$ cat config.mk
export PLATFORM = asap7
export DESIGN_NAME = rr_arbiter4
export DESIGN_NICKNAME = d
export VERILOG_FILES = /design/src/rtl/arb_pkg.sv /design/src/rtl/rr_pick.sv /design/src/rtl/rr_arbiter4.sv
export SDC_FILE = /design/constraint.sdc
export NUM_CORES = 1
export LEC_CHECK = 0
export ABC_CLOCK_PERIOD_IN_PS = 190
export BUFFER_PORTS_ARGS = -buffer_cell BUFx2_ASAP7_75t_R
export CAP_MARGIN = 20
export CORE_MARGIN = 1
export CORE_UTILIZATION = 56
export CORNER = BC
export CTS_BUF_LIST = BUFx8_ASAP7_75t_R
export DETAILED_ROUTE_END_ITERATION = 8
export PLACE_DENSITY = 0.78
export SYNTH_ARGS = -nofsm -noshare
export SYNTH_HDL_FRONTEND = slang
export SYNTH_SLANG_ARGS = --single-unit
$ cat constraint.sdc
# times in ps, capacitances in fF
create_clock -name clk -period 190 [get_ports clk]
set_clock_uncertainty 5 [all_clocks]
set_input_delay 19 -clock clk [delete_from_list [all_inputs] [get_ports clk]]
set_output_delay 19 -clock clk [all_outputs]
set_load 3 [all_outputs]
$ cat src/rtl/arb_pkg.sv
// -----------------------------------------------------------------------------
// arb_pkg
// Shared definitions for the four-requester round-robin arbiter:
//   state_t - arbiter FSM states (IDLE, BUSY)
//   N_REQ   - number of requesters
//   ID_W    - width of the encoded owner index
//   CNT_W   - width of the hold counter built with ARB_TIMEOUT_EN
// -----------------------------------------------------------------------------
package arb_pkg;

  localparam int N_REQ = 4;
  localparam int ID_W  = 2;
  localparam int CNT_W = 8;

  typedef enum logic [0:0] {
    IDLE = 1'b0,
    BUSY = 1'b1
  } state_t;

endpackage

$ cat src/rtl/rr_pick.sv
// -----------------------------------------------------------------------------
// rr_pick
// Purely combinational rotated priority encoder. The search starts at
// index ptr+1 and moves upward with wrap-around; the first set request wins.
// Ports:
//   req [3:0] in  - request vector
//   ptr [1:0] in  - index of the previous owner (lowest priority)
//   win [1:0] out - index of the winning requester (valid when any=1)
//   any       out - at least one request is set
// -----------------------------------------------------------------------------
module rr_pick
  import arb_pkg::*;
(
  input  logic [N_REQ-1:0] req,
  input  logic [ID_W-1:0]  ptr,
  output logic [ID_W-1:0]  win,
  output logic             any
);

  logic [ID_W-1:0]  start;
  logic [N_REQ-1:0] rot;
  logic [ID_W-1:0]  off;

  always_comb begin
    start = ptr + 2'd1;
    // rot[0] is the highest-priority requester for this search
    for (int i = 0; i < N_REQ; i++) begin
      rot[i] = req[start + 2'(i)];
    end
    // Fixed priority encode: scan downward so the lowest set bit wins
    off = '0;
    for (int i = N_REQ - 1; i >= 0; i--) begin
      if (rot[i]) off = 2'(i);
    end
    any = |req;
    // Rotate the offset back into an absolute index (wraps in 2 bits)
    win = start + off;
  end

endmodule

$ cat src/rtl/rr_arbiter4.sv
// -----------------------------------------------------------------------------
// rr_arbiter4
// Four-requester round-robin arbiter. A registered one-hot grant and the
// encoded owner ID are held until the owner releases (done, or its request
// drops); priority then rotates past the last owner. Re-arbitration happens
// only in IDLE, so consecutive grants are separated by one idle cycle.
//
// Optional feature macro: ARB_TIMEOUT_EN
//   When defined, a hold counter revokes a grant after MAX_HOLD BUSY cycles
//   and pulses timeout for one cycle. When undefined, timeout is tied to 0
//   and grants are held indefinitely.
//
// Parameters:
//   MAX_HOLD - maximum consecutive BUSY cycles per grant (2..255)
// Ports:
//   clk        in  - rising-edge clock
//   rst_n      in  - synchronous active-low reset
//   req [3:0]  in  - level-sensitive request vector
//   done       in  - owner release strobe (meaningful while busy)
//   gnt [3:0]  out - registered one-hot grant, zero when idle
//   gnt_id[1:0]out - current/last owner index
//   busy       out - grant held
//   timeout    out - one-cycle pulse on hold-limit revocation
// -----------------------------------------------------------------------------
module rr_arbiter4
  import arb_pkg::*;
#(
  parameter int MAX_HOLD = 16
) (
  input  logic             clk,
  input  logic             rst_n,
  input  logic [N_REQ-1:0] req,
  input  logic             done,
  output logic [N_REQ-1:0] gnt,
  output logic [ID_W-1:0]  gnt_id,
  output logic             busy,
  output logic             timeout
);

  state_t           state_q, state_d;
  logic [ID_W-1:0]  ptr_q, ptr_d;
  logic [N_REQ-1:0] gnt_q, gnt_d;
  logic [ID_W-1:0]  gnt_id_q, gnt_id_d;
  logic             busy_q, busy_d;
  logic [ID_W-1:0]  win;
  logic             any;
  logic             release_c;

`ifdef ARB_TIMEOUT_EN
  logic [CNT_W-1:0] cnt_q, cnt_d;
  logic             timeout_q, timeout_d;
`endif

  rr_pick u_pick (
    .req (req),
    .ptr (ptr_q),
    .win (win),
    .any (any)
  );

  // done and a dropped owner request collapse into one release event
  assign release_c = done | ~req[gnt_id_q];

  always_comb begin
    state_d  = state_q;
    ptr_d    = ptr_q;
    gnt_d    = gnt_q;
    gnt_id_d = gnt_id_q;
    busy_d   = busy_q;
`ifdef ARB_TIMEOUT_EN
    cnt_d     = cnt_q;
    timeout_d = 1'b0;
`endif
    case (state_q)
      IDLE: begin
        if (any) begin
          gnt_d    = N_REQ'(1) << win;
          gnt_id_d = win;
          ptr_d    = win;
          busy_d   = 1'b1;
          state_d  = BUSY;
`ifdef ARB_TIMEOUT_EN
          cnt_d    = '0;
`endif
        end
      end
      BUSY: begin
        if (release_c) begin
          gnt_d   = '0;
          busy_d  = 1'b0;
          state_d = IDLE;
`ifdef ARB_TIMEOUT_EN
        end else if (cnt_q == CNT_W'(MAX_HOLD - 1)) begin
          // Counter value MAX_HOLD-1 marks the last allowed BUSY cycle;
          // ptr keeps the revoked owner so it drops to lowest priority.
          gnt_d     = '0;
          busy_d    = 1'b0;
          state_d   = IDLE;
          timeout_d = 1'b1;
        end else begin
          cnt_d = cnt_q + CNT_W'(1);
`endif
        end
      end
      default: state_d = IDLE;
    endcase
  end

  always_ff @(posedge clk) begin
    if (!rst_n) begin
      state_q  <= IDLE;
      ptr_q    <= 2'd3;
      gnt_q    <= '0;
      gnt_id_q <= '0;
      busy_q   <= 1'b0;
`ifdef ARB_TIMEOUT_EN
      cnt_q     <= '0;
      timeout_q <= 1'b0;
`endif
    end else begin
      state_q  <= state_d;
      ptr_q    <= ptr_d;
      gnt_q    <= gnt_d;
      gnt_id_q <= gnt_id_d;
      busy_q   <= busy_d;
`ifdef ARB_TIMEOUT_EN
      cnt_q     <= cnt_d;
      timeout_q <= timeout_d;
`endif
    end
  end

  assign gnt    = gnt_q;
  assign gnt_id = gnt_id_q;
  assign busy   = busy_q;
`ifdef ARB_TIMEOUT_EN
  assign timeout = timeout_q;
`else
  assign timeout = 1'b0;
`endif

endmodule

==> qor.yml, run 1 <==
status:
  status: "complete, no violations"
clocking:
  cts_buffers: 3
  clockBufferDepth: 2
  cts_resized: 0
  cts.sinks: 10
  clk_latency_ps: 32
  path_clk_slew_ps: 8
  postCtsSetupRepairBufs: 0
  cts_tree: "done"
  htreeDepth: 1
  ctsHoldBuffers: 0
  root_buffer: "BUFx8"
routing:
  routed_wl_um: 171
  vias: 754
  drtAntennaViolNets: 0
  drc: 0
  dr.pass1.iters: 2
  wl_per_cell_um: 1.336
  viasPerCell: 5.891
  dr.first_iter.drc_count: 11
timing:
  fin_crit_ps: 167.2
  worst_pin_slew_ps: 40.41
  relSlewSlack_pct: 87.37
  fmax_mhz: 5982
  fin_crit_sh_pct: 87.99
  drv_slew: 0
  rsz0062_at_grt: "false"
  hold_viol_final: 0
  final.setup.tns_ps: 0
  holdWs_ps: 1.355
  setup_viol: 0
floorplan:
  die-area_um2: 38.84
  coreArea_um2: 16.84
  die_h_um: 6.232
  rows: 15
  ios: 15
  initial_core_util_pct: 59.57
  fp.dieW_um: 6.232
setup_path:
  cpPeakStageDelay_ps: 38
  arrival_ps: 183
  crit_buf_inv: 1
  startpoint_type: "flip-flop"
  worstPathMaxFanout: 8
  crit_type: "flip-flop to flip-flop"
  worstPathRequired_ps: 206
  crit_chain: "INVx1, AO32x1, AO221x1, OR4x1, AOI21x1"
  endpoint_kind: "flip-flop"
  critPathSlowestCell: "DFFHQNx1"
  crit_family: "compound AO/OA/AOI/OAI gates"
logic_synthesis:
  yosys_warnings: 1
  syn_nets: 92
  yosysSeqAreaShare_pct: 29.07
  syn_area_um2: 10.03
  synth-async-reset-ratio_pct: 0
  synthCells: 85
  synth_top_flop_cell: "DFFHQNx1"
  syn_avg_cell_area_um2: 0.1180
  netlist-cell-type-count: 28
  ys_ff_latch: 10
cells_and_area:
  post-route-util_pct: 71.00
  stdcell_count: 128
  final_nets: 107
  layout_commonest_cell: "INVx1"
  drive_gt1_share_pct: 42.86
  diodes: 0
  fillers: 113
  final_cell_mix: "INVx1 (15), BUFx2 (13), DFFHQNx1 (10)"
  synthToLayoutAreaGrowth_pct: 19.19
placement:
  dp_hpwl_um: 140.1
  dp.cells: 125
  gp_congestion: 0.4855
  numPortBuffers: 13
pwr:
  total_power_uw: 294.9
  p_leak_nw: 7.133
  p_per_area_nw_per_um2: 24660
  peakVddDrop_mv: 7.418
global_routing:
  grt_pass1_wl_um: 289
  grt_max_degree: 10
  first_global_vias: 701
  grt.total_usage_pct: 6.122
  overflow: 0
flow_run:
  maxCapViolations: 0
min_path:
  min_path_type: "input pin to flip-flop"
-- cell type report --
class / count / area [µm²] / share of cell area [%]
Sequential cell: 10 / 2.916 / 24.39
Inverter: 15 / 0.6561 / 5.488
Tap cell: 30 / 0.8748 / 7.317
Clock buffer: 3 / 0.5249 / 4.390
Tie cell: 1 / 0.04374 / 0.3659
Multi-Input combinational cell: 54 / 5.817 / 48.66
Timing Repair Buffer: 15 / 1.123 / 9.390
-- worst paths after layout --
kind / slack [ps] / endpoint / start / depth (start not counted)
worst max-delay path: 23 / gnt[2]$_SDFFE_PN0P_ / ptr_q[1]$_SDFFE_PN1P_ / 5
worst min-delay path: 1 / gnt[0]$_SDFFE_PN0P_ / rst_n / 2
worst max register to register: 23 / gnt[2]$_SDFFE_PN0P_ / ptr_q[1]$_SDFFE_PN1P_ / 5
worst min register to register: 41 / gnt[3]$_SDFFE_PN0P_ / gnt[3]$_SDFFE_PN0P_ / 2
-- metrics by stage --
step / setup WS, ps / instance area [µm²]
finish: 22.82 / 11.96
global route: 17.95 / 11.96
CTS: 23.60 / 11.96
detailed placement: 21.88 / 11.43
global placement: 22.74 / 11.43
floorplan: 10.73 / 10.03
-- power breakdown --
part	internal, mW	switching (mW)	total, mW
registers	0.0938	0.00689	0.101
logic	0.0462	0.0488	0.0950
clock network	0.0712	0.0280	0.0992
-- sequential cells by signal, indices dropped and copies added (netlist names) --
name / flops
busy: 1
ptr_q: 2
gnt: 4
state_q: 1
gnt_id: 2
-- Yosys cell counts, types with 2 or more instances --
master    count  area share [%]
OA211x2       5             5.8
INVx1        15             6.5
AOI21x1       2             2.3
OAI21x1       2             2.3
OA21x2        4             4.1
OR2x2         4             3.5
AOI221x1      2             4.1
AND2x2        4             3.5
NOR2x1        4             3.5
DFFHQNx1     10              29
BUFx6f        3             4.4
NAND2x1       5             4.4
AO32x2        2             2.6
AND3x1        2             1.7
AO21x1        6             5.2
OR3x1         3             2.6
-- kinds of logic after synthesis --
logic type	share of synthesized area (%)
XOR/XNOR	1.599
AND/OR/NAND/NOR	23.84
buffers and inverters	12.50
AO/OA/AOI/OAI	32.56
flip-flops	29.07
other	0.4360
-- per-layer routing --
layer | GRT usage [%] | wire length [µm]
M5 | 2.969 | 7
M2 | 12.42 | 65
M7 | 0 | 0
M4 | 2.549 | 12
M3 | 12.04 | 85
M6 | 0 | 0
Note: power is estimated with default switching activity, not from simulation.
==> inputs of run 2 (changes only) <==
--- a/config.mk
+++ b/config.mk
@@ -9,11 +9,11 @@
 export BUFFER_PORTS_ARGS = -buffer_cell BUFx2_ASAP7_75t_R
 export CAP_MARGIN = 20
 export CORE_MARGIN = 1
-export CORE_UTILIZATION = 56
+export CORE_UTILIZATION = 30
 export CORNER = BC
 export CTS_BUF_LIST = BUFx8_ASAP7_75t_R
 export DETAILED_ROUTE_END_ITERATION = 8
-export PLACE_DENSITY = 0.78
+export PLACE_DENSITY = 0.46
 export SYNTH_ARGS = -nofsm -noshare
 export SYNTH_HDL_FRONTEND = slang
 export SYNTH_SLANG_ARGS = --single-unit
==> constraint.sdc (replaced) <==
# times in ps, capacitances in fF
create_clock -name clk -period 190 [get_ports clk]
set_clock_uncertainty 5 [all_clocks]
set_input_delay 38 -clock clk [delete_from_list [all_inputs] [get_ports clk]]
set_output_delay 38 -clock clk [all_outputs]
set_load 3 [all_outputs]
==> run 2 against run 1 <==
Core utilization shrank 32 points. Cell area increased by 5.1%. Routed wire length up 6.4%. Sequential share of layout area fell by 1.2 points. Sequential cell count stayed put. Highest routed layer unchanged.
==> qor.yml, run 2 (synthesis results as in run 1) <==
setup_path:
  worstPathRequired_ps: 206
  ff2ff_setup_slack_ps: 22
  endpoint_kind: "flip-flop"
  crit_type: "flip-flop to flip-flop"
  startpoint_type: "flip-flop"
  reg2reg_from: "ptr_q[1]$_SDFFE_PN1P_"
  reg2reg_to: "gnt[2]$_SDFFE_PN0P_"
  arrival_ps: 184
  worstPathMaxFanout: 8
  reg2regPathDepth: 5
floorplan:
  coreArea_um2: 32.46
  die-area_um2: 60.56
  initial_core_util_pct: 30.91
  fp.dieW_um: 7.782
  ios: 15
  rows: 21
  die_h_um: 7.782
timing:
  worst_pin_slew_ps: 40.33
  fmax_mhz: 5954
  rsz0062_at_grt: "false"
  relSlewSlack_pct: 87.40
  hold_viol_final: 0
  drv_slew: 0
  fin_crit_ps: 168.0
  final.setup.tns_ps: 0
  setup_viol: 0
  fin_crit_sh_pct: 88.40
min_path:
  worstHoldStart: "rst_n"
  min_to: "gnt[0]$_SDFFE_PN0P_"
  min_path_type: "input pin to flip-flop"
  holdPathStages: 2
global_routing:
  grt.total_usage_pct: 4.164
  overflow: 0
  grt_max_degree: 9
  grt_pass1_wl_um: 316
  first_global_vias: 753
clocking:
  postCtsSetupRepairBufs: 0
  htreeDepth: 1
  clockBufferDepth: 2
  cts_resized: 0
  cts_buffers: 3
  path_clk_slew_ps: 8
  cts_tree: "done"
  ctsHoldBuffers: 0
  root_buffer: "BUFx8"
  clk_latency_ps: 32
  cts.sinks: 10
pwr:
  p_per_area_nw_per_um2: 23490
  peakVddDrop_mv: 8.103
  p_leak_nw: 7.328
  total_power_uw: 295.3
routing:
  drc: 0
  wl_per_cell_um: 1.273
  viasPerCell: 5.343
  vias: 764
  dr.pass1.iters: 2
  wl_m3_um: 84
  wl_m2_um: 74
  top_layer_used: "M5"
  dr.first_iter.drc_count: 13
  drtAntennaViolNets: 0
  routed_wl_um: 182
  wl_m4_um: 16
cells_and_area:
  layout_commonest_cell: "INVx1"
  final_cell_mix: "INVx1 (15), BUFx2 (13), DFFHQNx1 (10)"
  fillers: 180
  largest_reg_flops: 4
  drive_gt1_share_pct: 44.55
  ff_latch_area_um2: 2.916
  finalInstanceArea_um2: 12.57
  final_nets: 110
  multi_input_comb_area_um2: 5.817
  diodes: 0
  synthToLayoutAreaGrowth_pct: 25.29
placement:
  place_area_um2: 12.04
  dp_hpwl_um: 151.1
  numPortBuffers: 13
  gp_congestion: 0.4580
status:
  status: "complete, no violations"
flow_run:
  maxCapViolations: 0
run 2: changes by cell type in the layout (fill, tap and decap cells not counted):
cell	delta
BUFx3	+3
run 2: area by class of cell:
type                            count  share of cell area [%]
Clock buffer                        3                   4.176
Multi-Input combinational cell     54                   46.29
Tie cell                            1                  0.3480
Tap cell                           42                   9.745
Sequential cell                    10                   23.20
Timing Repair Buffer               18                   11.02
Inverter                           15                   5.220
run 2: worst max-delay path: stages (launching register included):
cell and delay [ps]:
DFFHQNx1 39, INVx1 21, AO32x1 28, AO221x1 26
OR4x1 28, AOI21x1 9
run 2: how the worst max path moves through the flow:
stage,startpoint,endpoint,slack (ps)
6_report,ptr_q[1]$_SDFFE_PN1P_,gnt[2]$_SDFFE_PN0P_,22
5_1_grt,ptr_q[1]$_SDFFE_PN1P_,gnt[2]$_SDFFE_PN0P_,16
4_1_cts,ptr_q[1]$_SDFFE_PN1P_,gnt[2]$_SDFFE_PN0P_,22
3_5_place_dp,req[0],gnt[1]$_SDFFE_PN0P_,2
3_3_place_gp,req[0],gnt[1]$_SDFFE_PN0P_,3
2_1_floorplan,ptr_q[1]$_SDFFE_PN1P_,gnt[2]$_SDFFE_PN0P_,11
run 2: where the power goes:
part	leakage [nW]	internal, mW	total [mW]	switching (mW)
clock	0.457	0.0712	0.0983	0.0271
combinational	5.30	0.0478	0.0966	0.0488
sequential	1.57	0.0938	0.100	0.00660
run 2: per-layer routing:
layer	up-vias	global-route usage, %
M1	321	-
M2	412	8.620
M3	24	7.866
M4	7	1.681
M5	0	2.398
M6	0	0
M7	-	0
run 2: through the flow:
stage	hold WS [ps]	worst slack [ps]	util (%)	cells
floorplan	33.23	10.73	-	85
global placement	41.05	3.242	37.11	140
detailed placement	40.75	1.653	37.11	140
CTS	19.24	21.79	38.72	143
global route	19.56	16.07	38.72	143
finish	19.79	22.04	38.72	143
==> inputs of run 3 (changes only) <==
--- a/config.mk
+++ b/config.mk
@@ -5,7 +5,7 @@
 export SDC_FILE = /design/constraint.sdc
 export NUM_CORES = 1
 export LEC_CHECK = 0
-export ABC_CLOCK_PERIOD_IN_PS = 190
+export ABC_CLOCK_PERIOD_IN_PS = 150
 export BUFFER_PORTS_ARGS = -buffer_cell BUFx2_ASAP7_75t_R
 export CAP_MARGIN = 20
 export CORE_MARGIN = 1
@@ -13,7 +13,8 @@
 export CORNER = BC
 export CTS_BUF_LIST = BUFx8_ASAP7_75t_R
 export DETAILED_ROUTE_END_ITERATION = 8
-export PLACE_DENSITY = 0.46
+export GPL_TIMING_DRIVEN = 0
+export PLACE_DENSITY = 0.48
 export SYNTH_ARGS = -nofsm -noshare
 export SYNTH_HDL_FRONTEND = slang
 export SYNTH_SLANG_ARGS = --single-unit
==> constraint.sdc (replaced) <==
# times in ps, capacitances in fF
create_clock -name clk -period 150 [get_ports clk]
set_clock_uncertainty 5 [all_clocks]
set_input_delay 30 -clock clk [delete_from_list [all_inputs] [get_ports clk]]
set_output_delay 30 -clock clk [all_outputs]
set_load 3 [all_outputs]
==> run 3 against run 2 <==
The run now ends with negative setup slack unresolved. Clock-buffer cell count grew 1. Hold slack got worse by 9.6 ps. Die area stayed put. Core utilization increased by 2.6 points. Routed wire length increased by 4.4%. Via count shrank 1.0%. Clock power is 61% higher. Critical endpoint unchanged.
==> qor.yml, run 3 (synthesis results as in run 1) <==
routing:
  vias: 756
  dr.pass1.iters: 2
  viasPerCell: 5.178
  wl_per_cell_um: 1.301
  routed_wl_um: 190
  dr.first_iter.drc_count: 15
  drc: 0
  drtAntennaViolNets: 0
clocking:
  cts_tree: "done"
  cts_buffers: 3
  clockBufferDepth: 2
  root_buffer: "BUFx8"
  cts.sinks: 10
  clk_latency_ps: 32
  htreeDepth: 1
  path_clk_slew_ps: 8
  ctsHoldBuffers: 0
timing:
  relSlewSlack_pct: 88.03
  drv_slew: 0
  hold_viol_final: 0
  setup_viol: 7
  fin_crit_sh_pct: 108.6
  rsz0062_at_grt: "true"
  worst_pin_slew_ps: 38.29
  fmax_mhz: 6140
  setup_ws_ps: -12.86
  fin_crit_ps: 162.9
global_routing:
  grt.busiest_layer: "M2"
  grt_max_degree: 10
  overflow: 0
  grt_pass1_wl_um: 330
  first_global_vias: 758
  grt_util_m3_pct: 8.136
  grt_use_m4_pct: 1.261
  use_m2_pct: 9.238
  grt.total_usage_pct: 4.407
min_path:
  min_path_type: "input pin to flip-flop"
  holdPathStages: 2
pwr:
  p_leak_nw: 8.330
  p_per_area_nw_per_um2: 31390
  peakVddDrop_mv: 14.63
setup_path:
  crit_type: "flip-flop to flip-flop"
  reg2regPathDepth: 6
  arrival_ps: 179
  startpoint_type: "flip-flop"
  worstPathRequired_ps: 166
  worstPathMaxFanout: 4
  endpoint_kind: "flip-flop"
cells_and_area:
  drive_gt1_share_pct: 49.04
  stdcell_count: 146
  diodes: 0
  finalInstanceArea_um2: 13.41
  fillers: 194
  multi_input_comb_area_um2: 5.876
  ff_latch_area_um2: 2.931
  largest_reg_flops: 4
  final_nets: 112
  layout_commonest_cell: "INVx1"
  synthToLayoutAreaGrowth_pct: 33.72
  final_cell_mix: "INVx1 (13), BUFx2 (11), DFFHQNx1 (9)"
placement:
  dp.cells: 137
  dp_hpwl_um: 145.7
  numPortBuffers: 10
  place_area_um2: 12.22
  gp_congestion: 0.4656
floorplan:
  die-area_um2: 60.56
  ios: 15
  rows: 21
  die_h_um: 7.782
  coreArea_um2: 32.46
  fp.dieW_um: 7.782
  initial_core_util_pct: 30.91
status:
  status: "complete, but fails checks"
  violations: "negative setup slack"
flow_run:
  maxCapViolations: 0
-- run 3: cell count changes in the layout (fill, tap and decap cells not counted), sizes merged --
cell and change:
BUF +3
-- run 3: final timing paths --
check                              from                   to  slack (ps)
setup reg to reg  ptr_q[0]$_SDFFE_PN1P_  gnt[2]$_SDFFE_PN0P_         -13
setup / recovery  ptr_q[0]$_SDFFE_PN1P_  gnt[2]$_SDFFE_PN0P_         -13
hold reg to reg     gnt[3]$_SDFFE_PN0P_  gnt[3]$_SDFFE_PN0P_          40
hold / removal                    rst_n  gnt[0]$_SDFFE_PN0P_          10
-- run 3: metal layers --
metal  wire, µm  part of all wire, %
M7            0                    0
M6            0                    0
M5           11                  5.8
M4           14                  7.4
M3           87                   46
M2           77                   41
-- run 3: cell type report --
cell class	instances	area share [%]
tap	42	9.130
inverter	15	5.217
timing repair buffer	15	8.696
clock buffer	4	5.217
tie	1	0.3261
sequential	10	21.85
multi-input combinational	54	43.80
buffer	5	5.761
-- run 3: where the power goes --
| part | total, mW | internal (mW) | switching [mW] |
|---|---|---|---|
| combinational | 0.134 | 0.0706 | 0.0633 |
| clock | 0.158 | 0.120 | 0.0384 |
| sequential | 0.129 | 0.119 | 0.00970 |
-- run 3: worst max-delay path: stages, from the launching register on --
cell      delay [ps]
DFFHQNx1          37
BUFx6f            16
AND2x4            13
AO21x1            18
AO221x1           24
OR4x1             28
AOI21x1            9
-- run 3: through the flow --
stage          util [%]  TNS, ps  power, mW  hold WS [ps]  worst slack, ps
6_report          41.33   -42.51     0.4211         10.22           -12.86
5_1_grt           41.33   -77.62     0.4343         11.81           -17.19
4_1_cts           41.33   -41.75     0.4235         10.44           -14.47
3_5_place_dp      37.65   -125.4     0.2545         40.10           -27.56
3_3_place_gp      37.65   -122.9     0.2546         40.10           -27.28
2_1_floorplan         -   -57.10     0.2338         25.23           -14.46
-- run 3: timing repair --
| action | CTS | global route |
|---|---|---|
| gates resized for setup | 1 | 0 |
| setup buffers | 5 | 0 |
| pin swaps | 6 | 3 |
| endpoints found under the setup margin | 8 | 10 |
